`config.mk`:
```
export PLATFORM = ihp-sg13g2
export DESIGN_NAME = gf2_matvec_seq
export DESIGN_NICKNAME = d
export VERILOG_FILES = /design/src/rtl/gf2_matvec_pkg.sv /design/src/rtl/gf2_row_dot.sv /design/src/rtl/gf2_matvec_seq.sv
export SDC_FILE = /design/constraint.sdc
export NUM_CORES = 1
export LEC_CHECK = 0
export BUFFER_PORTS_ARGS = -buffer_cell sg13g2_buf_2
export CORE_MARGIN = 35
export CORE_UTILIZATION = 35
export CTS_CLUSTER_DIAMETER = 50
export CTS_CLUSTER_SIZE = 5
export DETAILED_ROUTE_END_ITERATION = 6
export GPL_TIMING_DRIVEN = 0
export PLACE_DENSITY = 0.51
export SLEW_MARGIN = 20
export SYNTH_ARGS = -nofsm -noshare
export SYNTH_HDL_FRONTEND = slang
export SYNTH_HIERARCHICAL = 1
export SYNTH_SLANG_ARGS = --single-unit
```
`constraint.sdc`:
```
create_clock -name clk -period 3 [get_ports clk]
set_input_delay 0.15 -clock clk [delete_from_list [all_inputs] [get_ports clk]]
set_output_delay 0.15 -clock clk [all_outputs]
set_load 0.02 [all_outputs]
```
`src/rtl/gf2_matvec_pkg.sv`:
```
// Shared definitions for the sequential GF(2) matrix-vector multiplier.
// Latency: n/a (types, constants and a combinational helper only).
// Backpressure: n/a.
// Contents: FSM state encoding and row_slice(), which extracts row i of a
// row-major flattened n x n bit matrix.
package gf2_matvec_pkg;

  typedef enum logic [1:0] {
    IDLE    = 2'd0,
    COMPUTE = 2'd1,
    DONE    = 2'd2
  } state_t;

  // Largest matrix dimension row_slice() can handle.
  localparam int MAX_N  = 16;
  localparam int MAX_MW = MAX_N * MAX_N;

  // Row i of an n x n matrix stored as M[i][j] = m[i*n+j]; bits >= n read 0.
  function automatic logic [MAX_N-1:0] row_slice(input logic [MAX_MW-1:0] m,
                                                 input int n, input int i);
    logic [MAX_N-1:0] r;
    r = '0;
    for (int j = 0; j < MAX_N; j++) begin
      if (j < n) r[j] = m[i*n + j];
    end
    return r;
  endfunction

endpackage

```
`src/rtl/gf2_row_dot.sv`:
```
// GF(2) dot product of one matrix row with a vector: AND then XOR-reduce.
// Latency: purely combinational, zero cycles.
// Backpressure: none; output follows inputs.
// Ports: row[N-1:0], vec[N-1:0] in; dot = ^(row & vec) out.
module gf2_row_dot #(
  parameter int N = 3
) (
  input  logic [N-1:0] row,
  input  logic [N-1:0] vec,
  output logic         dot
);

  assign dot = ^(row & vec);

endmodule

```
`src/rtl/gf2_matvec_seq.sv`:
```
// Sequential GF(2) matrix-vector multiply u = M*v, one output bit per clock.
// Latency: out_valid rises N clocks after the accepting edge (N*iter with iteration).
// Backpressure: in_ready low while computing or holding a result; result held until out_ready.
// Ports: clk, rst_n (async, active low); in_valid/in_ready with M_flat (row-major,
// M[i][j] = M_flat[i*N+j]) and v_in; out_valid/out_ready with u_out; busy in COMPUTE.
// Optional macro GF2_MATVEC_ITER_EN adds 8-bit input iter and computes u = M^iter * v.
module gf2_matvec_seq
  import gf2_matvec_pkg::*;
#(
  parameter int N     = 3,                         // 2 <= N <= MAX_N
  parameter int CNT_W = (N > 2) ? $clog2(N) : 1
) (
  input  logic           clk,
  input  logic           rst_n,
  input  logic           in_valid,
  output logic           in_ready,
  input  logic [N*N-1:0] M_flat,
  input  logic [N-1:0]   v_in,
  output logic           out_valid,
  input  logic           out_ready,
  output logic [N-1:0]   u_out,
  output logic           busy
`ifdef GF2_MATVEC_ITER_EN
  ,
  input  logic [7:0]     iter
`endif
);

  localparam logic [CNT_W-1:0] ROW_LAST = CNT_W'(N - 1);

  state_t           state;
  logic [N*N-1:0]   m_reg;
  logic [N-1:0]     v_reg;
  logic [N-1:0]     u_reg;
  logic [CNT_W-1:0] row;
  logic [N-1:0]     row_vec;
  logic             dot;
  logic [N-1:0]     u_next;
  logic             skip_pass;   // iter==0: result is the vector itself
  logic             last_pass;   // the pass now running is the final one

`ifdef GF2_MATVEC_ITER_EN
  logic [7:0]       pass_left;
  assign skip_pass = (pass_left == 8'd0);
  assign last_pass = (pass_left == 8'd1);
`else
  assign skip_pass = 1'b0;
  assign last_pass = 1'b1;
`endif

  assign row_vec = N'(row_slice(MAX_MW'(m_reg), N, int'(row)));

  gf2_row_dot #(.N(N)) u_dot (
    .row (row_vec),
    .vec (v_reg),
    .dot (dot)
  );

  // Current u with the bit for this row replaced; also the next-pass vector.
  always_comb begin
    u_next      = u_reg;
    u_next[row] = dot;
  end

  assign u_out = u_reg;

  always_ff @(posedge clk or negedge rst_n) begin
    if (!rst_n) begin
      state     <= IDLE;
      m_reg     <= '0;
      v_reg     <= '0;
      u_reg     <= '0;
      row       <= '0;
      in_ready  <= 1'b1;
      out_valid <= 1'b0;
      busy      <= 1'b0;
`ifdef GF2_MATVEC_ITER_EN
      pass_left <= 8'd0;
`endif
    end else begin
      case (state)
        IDLE: begin
          if (in_valid) begin
            m_reg    <= M_flat;
            v_reg    <= v_in;
            u_reg    <= '0;
            row      <= '0;
            in_ready <= 1'b0;
            busy     <= 1'b1;
            state    <= COMPUTE;
`ifdef GF2_MATVEC_ITER_EN
            pass_left <= iter;
`endif
          end
        end
        COMPUTE: begin
          if (skip_pass) begin
            u_reg     <= v_reg;
            busy      <= 1'b0;
            out_valid <= 1'b1;
            state     <= DONE;
          end else begin
            u_reg <= u_next;
            if (row == ROW_LAST) begin
              row <= '0;
              if (last_pass) begin
                busy      <= 1'b0;
                out_valid <= 1'b1;
                state     <= DONE;
              end else begin
                // Feed this pass's result back as the vector for the next one.
                v_reg <= u_next;
`ifdef GF2_MATVEC_ITER_EN
                pass_left <= pass_left - 8'd1;
`endif
              end
            end else begin
              row <= row + CNT_W'(1);
            end
          end
        end
        DONE: begin
          if (out_ready) begin
            out_valid <= 1'b0;
            in_ready  <= 1'b1;
            state     <= IDLE;
          end
        end
        default: begin
          state     <= IDLE;
          in_ready  <= 1'b1;
          out_valid <= 1'b0;
          busy      <= 1'b0;
        end
      endcase
    end
  end

endmodule

```
==> run_results.csv, run 1 <==
group,metric,value,unit
layout,stdcell_area,2192,um^2
place,portBuffers,21,
sta,setup_ws,1.639,ns
yosys,syn_area,1874,um^2
yosys,syn_nets,108,
layout,area_delta_synth_final,16.94,%
setup_path,cp.arrival,1.42,ns
setup_path,end_kind,"flip-flop",
layout,drive_above_1_share,30.95,%
setup_path,cp-start-kind,"flip-flop",
route,metal2_length,1.805,mm
route,routed-wl-metal3,1.549,mm
sta,clock.fmax,0.7348,GHz
die,taps,0,
layout,mostFrequentLayoutCell,"dfrbpq_1",
sta,maxSlewViolCount,0,
setup_path,required,3.06,ns
place,place_area,2108,um^2
grt,antenna_found_initial,0,
sta,rsz0062_at_grt,"no",
sta,fin_setup_tns,0,ns
sta,tightest_slew,0.2365,ns
setup_path,crit_chain,"buf_4 -> buf_1 -> nor2b_1 -> nand2_1 -> o21ai_1 -> nand2_2 -> xor2_1 -> xnor2_1 -> nand3_1 -> o21ai_1",
status,status,"completed",
route,drt_iter0_drc,11,
layout,final_nets,142,
grt,track_usage,2.396,%
layout,layout_common_cells,"22 x dfrbpq_1, 21 x buf_2, 10 x o21ai_1, 10 x mux2_1, 8 x inv_1",
power,leakage,183.1,nW
cts,insertion_delay,0.19,ns
setup_path,cp_common_cell,"o21ai_1",
sta,setup_viol,0,
die,die_x,143.2,um
yosys,ys_ff_latch,22,
cts,cts_resized,0,
cts,ctsHoldBuffers,0,
die,io_pins,22,
route,via_count,714,
die,rows,18,
yosys,synthCells,92,
min_path,hold_class,"input port to flip-flop",
setup_path,path_class,"flip-flop to flip-flop",
route,vias_per_cell,5.667,
cts,clk_pin_slew,0.04,ns
cts,cts-root-buf,"buf_4",
setup_path,path_delay_family,"simple AND/OR/NAND/NOR gates",
die,core,4964,um^2
sta,slew_headroom,90.57,%
layout,multiInputGateArea,711.2,um^2
route,wire_per_inst,26.68,um
yosys,synth.avg_cell_area,20.37,um^2
setup_path,cp_max_fo,8,
layout,fillCellCount,311,
layout,largest_reg_flops,9,
grt,grt_pass1_vias,767,
die,dieArea,20500,um^2
cts,cts_tree,"done",
cts,cts_sinks,22,
cts,htreeDepth,2,
cts,cts_buffers,5,
layout,regArea,1078,um^2
route,wl_metal4,7,um
yosys,synth.distinct_cells,23,
power,power_density,502.3,nW/um^2
place,gp_congestion,0.4766,
sta,period_share,45.36,%
route,route.detailed.drc,0,
setup_path,crit_path_top_delay_cell,"nor2b_1",
cts,ctsLongestPathBuffers,2,
place,hpwlAfterDp,2.742,mm
route,first_pass_iters,4,
sta,hold_viol_final,0,
die,die-height,143.2,um
setup_path,critPathMaxStageDelay,0.21,ns
yosys,yosys_warnings,4,
grt,overflow,0,
power,ir_drop,0.002387,V
flow_run,maxCapViolCount,0,
route,drt_wl_total,3.362,mm
grt,grt_pass1_wl,5.212,mm
setup_path,critical_path_buf_inv_count,2,
die,initial_utilization,37.76,%
yosys,ys_seq_area_share,57.50,%
route,ant_nets,0,
grt,grt_max_degree,9,
power,finalPower,1.101,mW
layout,diodes,0,
cts,post-cts-setup-buffer-count,0,
sta,drv_fanout,0,
sta,finalCriticalPeriod,1.361,ns
sta,fin_skew,0.002838,ns
place,place_ws,1.658,ns
==> routing by layer <==
metal   vias to the layer above  track usage [%]  part of all wire (%)
Metal1                      401                -                     -
Metal5                        -                0                     0
Metal4                        0                0                  0.21
Metal2                      309            5.676                    54
Metal3                        4            4.068                    46
==> report_power, final <==
part / switching [mW] / total, mW / internal, mW
clock: 0.0633 / 0.127 / 0.0634
combinational: 0.157 / 0.348 / 0.191
sequential: 0.0488 / 0.626 / 0.577
total: 0.269 / 1.10 / 0.831
==> area by class of cell <==
type,count,area share (%)
clock buffer,5,3.311
multi-input combinational,61,32.45
clock inverter,2,0.4967
timing repair buffer,27,10.68
sequential,22,49.17
inverter,6,1.490
buffer,3,2.401
==> per-stage QoR <==
| step | instances | hold slack, ns | util, % |
|---|---|---|---|
| detailed placement | 119 | 0.3037 | 42.47 |
| floorplan | 92 | 0.2470 | - |
| global placement | 113 | 0.2999 | 41.59 |
| global route | 126 | 0.1396 | 44.15 |
| CTS | 126 | 0.1417 | 44.15 |
| finish | 126 | 0.1471 | 44.15 |
==> synthesized netlist by cell type <==
| master | instances | area share, % |
|---|---|---|
| mux2_1 | 10 | 9.7 |
| nor3_1 | 1 | 0.48 |
| nor2b_2 | 1 | 0.68 |
| nor2b_1 | 6 | 2.9 |
| nand2b_2 | 1 | 0.77 |
| or2_2 | 1 | 0.58 |
| o21ai_1 | 10 | 4.8 |
| a21oi_1 | 6 | 2.9 |
| xor2_1 | 1 | 0.77 |
| xnor2_1 | 1 | 0.77 |
| buf_8 | 1 | 1.3 |
| nand2_1 | 7 | 2.7 |
| nor2_1 | 1 | 0.39 |
| nand3_1 | 3 | 1.5 |
| inv_1 | 6 | 1.7 |
| nor2_2 | 1 | 0.58 |
| nand2b_1 | 1 | 0.48 |
| mux2_2 | 4 | 4.3 |
| dfrbpq_1 | 22 | 58 |
| nand2_2 | 2 | 1.2 |
| a21o_1 | 3 | 2.0 |
| and2_1 | 1 | 0.48 |
| buf_4 | 2 | 1.5 |
==> final timing paths <==
| check | from | to | slack (ns) | cells past startpoint |
|---|---|---|---|---|
| max | row[1] | u_out[1] | 1.64 | 10 |
| min | M_flat[3] | m_reg[3] | 0.15 | 2 |
| max reg2reg | row[1] | u_out[1] | 1.64 | 10 |
| min reg2reg | u_out[1] | u_out[1] | 0.31 | 2 |
| max in group asynchronous | rst_n | m_reg[1] | 2.43 | 3 |
| min in group asynchronous | rst_n | u_out[2] | 0.26 | 2 |
==> logic make-up (layout without fill, tap and decap cells) <==
logic type | Yosys count | count (layout) | share of synthesized area [%]
xor gates and xnor gates | 2 | 2 | 1.549
AOI/OAI and AO/OA | 19 | 19 | 9.777
buffers and inverters | 9 | 43 | 4.550
DFF | 22 | 22 | 57.50
and+or+nand+nor | 26 | 26 | 12.68
muxes | 14 | 14 | 13.94
(Power assumes the default switching activity.)
==> run 2: changes to the inputs <==
Clock period 3 ns to 1.3 ns, I/O delays scaled along.
==> run_results.csv, run 2 (same netlist as run 1, synthesis figures left out) <==
group,metric,value,unit
grt,grt_max_degree,9,
setup_path,crit_path_top_delay_cell,"dfrbpq_1",
setup_path,crit_chain,"nand2b_2 -> nor2_2 -> buf_8 -> buf_1 -> mux2_1",
route,drt_iter0_drc,15,
cts,cts-root-buf,"buf_4",
place,hpwlAfterDp,2.742,mm
cts,insertion_delay,0.19,ns
sta,drv_fanout,0,
grt,track_usage,2.396,%
die,taps,0,
power,p_seq_share,56.3,%
route,wire_per_inst,26.57,um
die,io_pins,22,
flow_run,maxCapViolCount,0,
place,portBuffers,21,
setup_path,cp-start-kind,"flip-flop",
route,route.detailed.drc,0,
power,p_sw_share,24.24,%
setup_path,end_kind,"flip-flop",
grt,antenna_found_initial,0,
sta,clock.fmax,0.8400,GHz
sta,maxSlewViolCount,0,
route,first_pass_iters,4,
layout,drive_above_1_share,33.07,%
cts,ctsHoldBuffers,0,
grt,grt_pass1_vias,767,
die,die_x,143.2,um
sta,fin_skew,0.001717,ns
layout,final_nets,143,
sta,hold_viol_final,0,
place,gp_congestion,0.4766,
layout,diodes,0,
cts,ctsLongestPathBuffers,2,
die,dieArea,20500,um^2
power,pwr-share-clk,11.3,%
sta,setup_ws,0.1095,ns
layout,fillCellCount,309,
sta,tightest_slew,0.2339,ns
route,ant_nets,0,
grt,overflow,0,
cts,clk_pin_slew,0.04,ns
sta,hold_ws,0.06304,ns
die,die-height,143.2,um
layout,layout_common_cells,"21 x dfrbpq_1, 21 x buf_2, 10 x o21ai_1, 10 x mux2_1, 8 x inv_1",
cts,cts_sinks,22,
cts,cts_buffers,5,
route,drt_wl_total,3.374,mm
setup_path,path_class,"flip-flop to flip-flop",
route,via_count,723,
cts,htreeDepth,2,
sta,slew_headroom,90.67,%
power,ir_drop,0.005190,V
power,finalPower,2.570,mW
power,power.switching,622.9,uW
setup_path,cp.arrival,1.27,ns
sta,setup_viol,0,
sta,finalCriticalPeriod,1.191,ns
setup_path,cp_max_fo,8,
die,initial_utilization,37.76,%
place,place_ws,-0.04167,ns
die,rows,18,
power,leakage,182.5,nW
setup_path,required,1.37,ns
cts,cts_tree,"done",
min_path,hold_class,"input port to flip-flop",
die,core,4964,um^2
setup_path,critPathMaxStageDelay,0.24,ns
layout,largest_reg_flops,9,
sta,rsz0062_at_grt,"no",
status,status,"completed",
power,p_int,1.946,mW
grt,grt_pass1_wl,5.212,mm
sta,period_share,91.58,%
power,power_density,1157,nW/um^2
route,vias_per_cell,5.693,
power,combPwrFrac,32.4,%
layout,area_delta_synth_final,18.49,%
[run 2: worst paths after layout]
kind                             to       from  cells after the start  slack [ns]
setup / recovery           m_reg[6]   state[1]                      5        0.11
hold / removal             m_reg[2]  M_flat[2]                      2        0.06
setup reg to reg           m_reg[6]   state[1]                      5        0.11
hold reg to reg            u_out[1]   u_out[1]                      2        0.31
max in group asynchronous  v_reg[1]      rst_n                      3        0.82
min in group asynchronous  u_out[2]      rst_n                      2        0.17
[run 2: layer usage]
metal   vias up  track usage (%)  routed length [um]
Metal1      403                -                   -
Metal5        -                0                   0
Metal4        0                0                  17
Metal2      314            5.676                1809
Metal3        6            4.068                1546
[run 2: worst max-delay path: cells and delay by family, from the launching register on]
family / cells / cell delay, ns
buf+inv: 2 / 0.32
simple gates: 2 / 0.30
flops: 1 / 0.24
mux: 1 / 0.21
[run 2: per-stage QoR]
stage	util (%)	area (um^2)	TNS (ns)	cells
4_1_cts	44.23	2195	0	126
6_report	44.74	2221	0	127
3_3_place_gp	41.59	2065	0	113
5_1_grt	44.74	2221	0	127
2_1_floorplan	-	1874	0	92
3_5_place_dp	42.47	2108	-0.07191	119
[run 2: cell type report]
class                           count  area [um^2]  area share [%]
Buffer                              3        52.62           2.369
Inverter                            6        32.66           1.471
Timing Repair Buffer               28        257.6           11.60
Clock buffer                        5        72.58           3.268
Sequential cell                    22         1080           48.61
Multi-Input combinational cell     61        714.9           32.19
Clock inverter                      2        10.89          0.4902
[run 2: repair_timing]
item | CTS | global route
pin swaps | 0 | 4
setup endpoints to repair | 3 | 3
setup buffers | 0 | 1
resized for setup | 1 | 4
[run 2: power groups by stage]
stage / Clock, mW / Combinational (mW) / Sequential [mW]
after global routing: 0.322 / 0.924 / 1.48
after floorplan: 0 / 0.603 / 1.45
after global placement: 0 / 0.794 / 1.46
final: 0.289 / 0.832 / 1.45
after CTS: 0.300 / 0.823 / 1.45
after detailed placement: 0 / 0.813 / 1.46
==> run 3: changes to the inputs <==
Settings changed: SYNTH_HIERARCHICAL 1 to default.
==> run_results.csv, run 3 <==
group,metric,value,unit
die,die-height,144.4,um
route,via_count,803,
setup_path,crit_path_top_delay_cell,"dfrbpq_2",
yosys,yosysTopAreaCellShare,55.67,%
sta,tightest_slew,0.2296,ns
route,wire_per_inst,26.16,um
setup_path,cp-start-kind,"flip-flop",
layout,mostFrequentLayoutCell,"buf_2",
sta,hold_viol_final,0,
sta,rsz0062_at_grt,"no",
yosys,synthTopCellsByArea,"dfrbpq_1 56%, mux2_1 14%, nand2_1 6.0%, nand3_1 3.7%, o21ai_1 3.7%",
cts,cts_tree,"done",
grt,grt_pass1_vias,837,
route,drt_wl_total,3.663,mm
setup_path,path_delay_family,"buffers and inverters",
sta,clock.fmax,0.8237,GHz
sta,drv_fanout,0,
cts,ctsHoldBuffers,0,
yosys,synth.avg_cell_area,19.56,um^2
grt,busiest_layer,"Metal2",
cts,cts-root-buf,"buf_4",
min_path,hold_class,"input port to flip-flop",
yosys,synth.distinct_cells,17,
die,die_x,144.4,um
die,core,5030,um^2
sta,fin_skew,0.003354,ns
layout,layout_common_cells,"27 x buf_2, 21 x dfrbpq_1, 16 x nand2_1, 15 x mux2_1, 9 x buf_1",
die,dieArea,20840,um^2
die,taps,0,
route,route.detailed.drc,0,
sta,finalCriticalPeriod,1.214,ns
setup_path,critPathMaxStageDelay,0.21,ns
grt,antenna_found_initial,0,
cts,cts_sinks,22,
setup_path,critical_path_buf_inv_count,4,
grt,metal4_usage,0,%
cts,htreeDepth,2,
cts,cts_buffers,5,
grt,grt_max_degree,9,
yosys,yosysTopAreaCell,"dfrbpq_1",
sta,hold_ws,0.03394,ns
route,ant_nets,0,
place,portBuffers,21,
grt,use_metal3,3.865,%
sta,maxSlewViolCount,0,
setup_path,crit_chain,"buf_16 -> buf_8 -> mux2_1 -> mux2_1 -> a221oi_1 -> buf_2 -> buf_2 -> o21ai_1 -> nand3_1",
setup_path,reg2reg_slack,0.09,ns
grt,grt_pass1_wl,5.594,mm
yosys,synthCells,99,
yosys,netlist_top_cells_count,"22 x dfrbpq_1, 16 x nand2_1, 15 x mux2_1",
sta,period_share,93.39,%
setup_path,end_kind,"flip-flop",
setup_path,cp.arrival,1.29,ns
cts,clk_pin_slew,0.04,ns
status,status,"completed",
yosys,post-synth-top-count-cell,"dfrbpq_1",
power,power_density,1156,nW/um^2
route,drt_iter0_drc,9,
die,rows,18,
grt,overflow,0,
die,io_pins,22,
cts,ctsLongestPathBuffers,2,
layout,area_delta_synth_final,20.52,%
power,leakage,180.3,nW
route,vias_per_cell,5.736,
layout,final_nets,156,
place,hpwlAfterDp,2.967,mm
setup_path,path_class,"flip-flop to flip-flop",
place,place_ws,-0.2480,ns
layout,largest_reg_flops,9,
die,initial_utilization,38.49,%
layout,drive_above_1_share,25.71,%
route,first_pass_iters,4,
flow_run,maxCapViolCount,0,
yosys,ys_seq_area_share,55.67,%
yosys,ys_ff_latch,22,
layout,diodes,0,
sta,setup_ws,0.08591,ns
place,gp_congestion,0.4857,
cts,insertion_delay,0.19,ns
yosys,yosys_warnings,1,
yosys,syn_area,1936,um^2
yosys,synth_ff_type,"dfrbpq_1",
power,ir_drop,0.008923,V
grt,track_usage,2.460,%
sta,slew_headroom,90.84,%
sta,setup_viol,0,
setup_path,required,1.38,ns
yosys,syn_nets,115,
grt,use_metal2,6.216,%
setup_path,cp_max_fo,8,
-- run 3: cell types whose count changed after synthesis, moves of 2 or more --
cell	before	now
a21oi_1	6	4
a221oi_1	0	2
buf_1	0	3
buf_4	2	0
mux2_1	10	15
mux2_2	4	1
nand2_1	7	16
nand2_2	2	0
nand3_1	3	8
o21ai_1	10	8
or4_1	0	3
-- run 3: per-stage QoR --
stage	util (%)	instance area, um^2	cells	power [mW]	TNS [ns]
global route	46.39	2333	140	2.855	0
global placement	42.28	2126	120	2.312	-0.09184
CTS	45.89	2308	139	2.688	0
detailed placement	43.15	2170	126	2.342	-0.7316
finish	46.39	2333	140	2.698	0
floorplan	-	1936	99	2.102	0
-- run 3: path summary, 6_finish.rpt --
kind	endpoint	from	depth (start not counted)
setup / recovery	u_out[2]	row[0]	9
hold / removal	v_reg[1]	v_in[1]	3
setup reg to reg	u_out[2]	row[0]	9
hold reg to reg	out_valid	out_valid	2
max in group asynchronous	m_reg[4]	rst_n	3
min in group asynchronous	v_reg[1]	rst_n	2
-- run 3: worst register-to-register path, stage delays in order (launching register included) --
cell and delay [ns]:
dfrbpq_2 0.21, buf_16 0.07, buf_8 0.07, mux2_1 0.17
mux2_1 0.12, a221oi_1 0.14, buf_2 0.13, buf_2 0.09
o21ai_1 0.06, nand3_1 0.04
-- run 3: final cells by class --
| type | instances | area [um^2] |
|---|---|---|
| Multi-Input combinational cell | 67 | 758.4 |
| Timing Repair Buffer | 34 | 310.3 |
| Inverter | 6 | 32.66 |
| Clock buffer | 5 | 72.58 |
| Fill cell | 312 | 2696 |
| Sequential cell | 22 | 1080 |
| Clock inverter | 2 | 10.89 |
| Buffer | 4 | 68.95 |
-- run 3: kinds of logic after synthesis --
family,Yosys count,share of synthesized area (%)
and+or+nand+nor,35,15.65
DFF,22,55.67
AOI/OAI and AO/OA,16,8.435
muxes,16,15.09
buffers and inverters,10,5.155
-- run 3: layer usage --
metal	vias to the layer above	wire length [um]
Metal2	346	2106
Metal1	444	-
Metal5	-	0
Metal3	13	1489
Metal4	0	67
-- run 3: power breakdown --
group          switching, mW  total [mW]  internal [mW]
Sequential             0.111        1.46           1.35
Clock                  0.147       0.294          0.146
Combinational          0.421       0.943          0.521
Total                  0.680        2.70           2.02
-- run 3: timing repair --
| action | 4_1_cts | 5_1_grt |
|---|---|---|
| resized for setup | 2 | 6 |
| setup buffers | 6 | 1 |
| pin swaps | 2 | 1 |
| endpoints found under the setup margin | 3 | 8 |
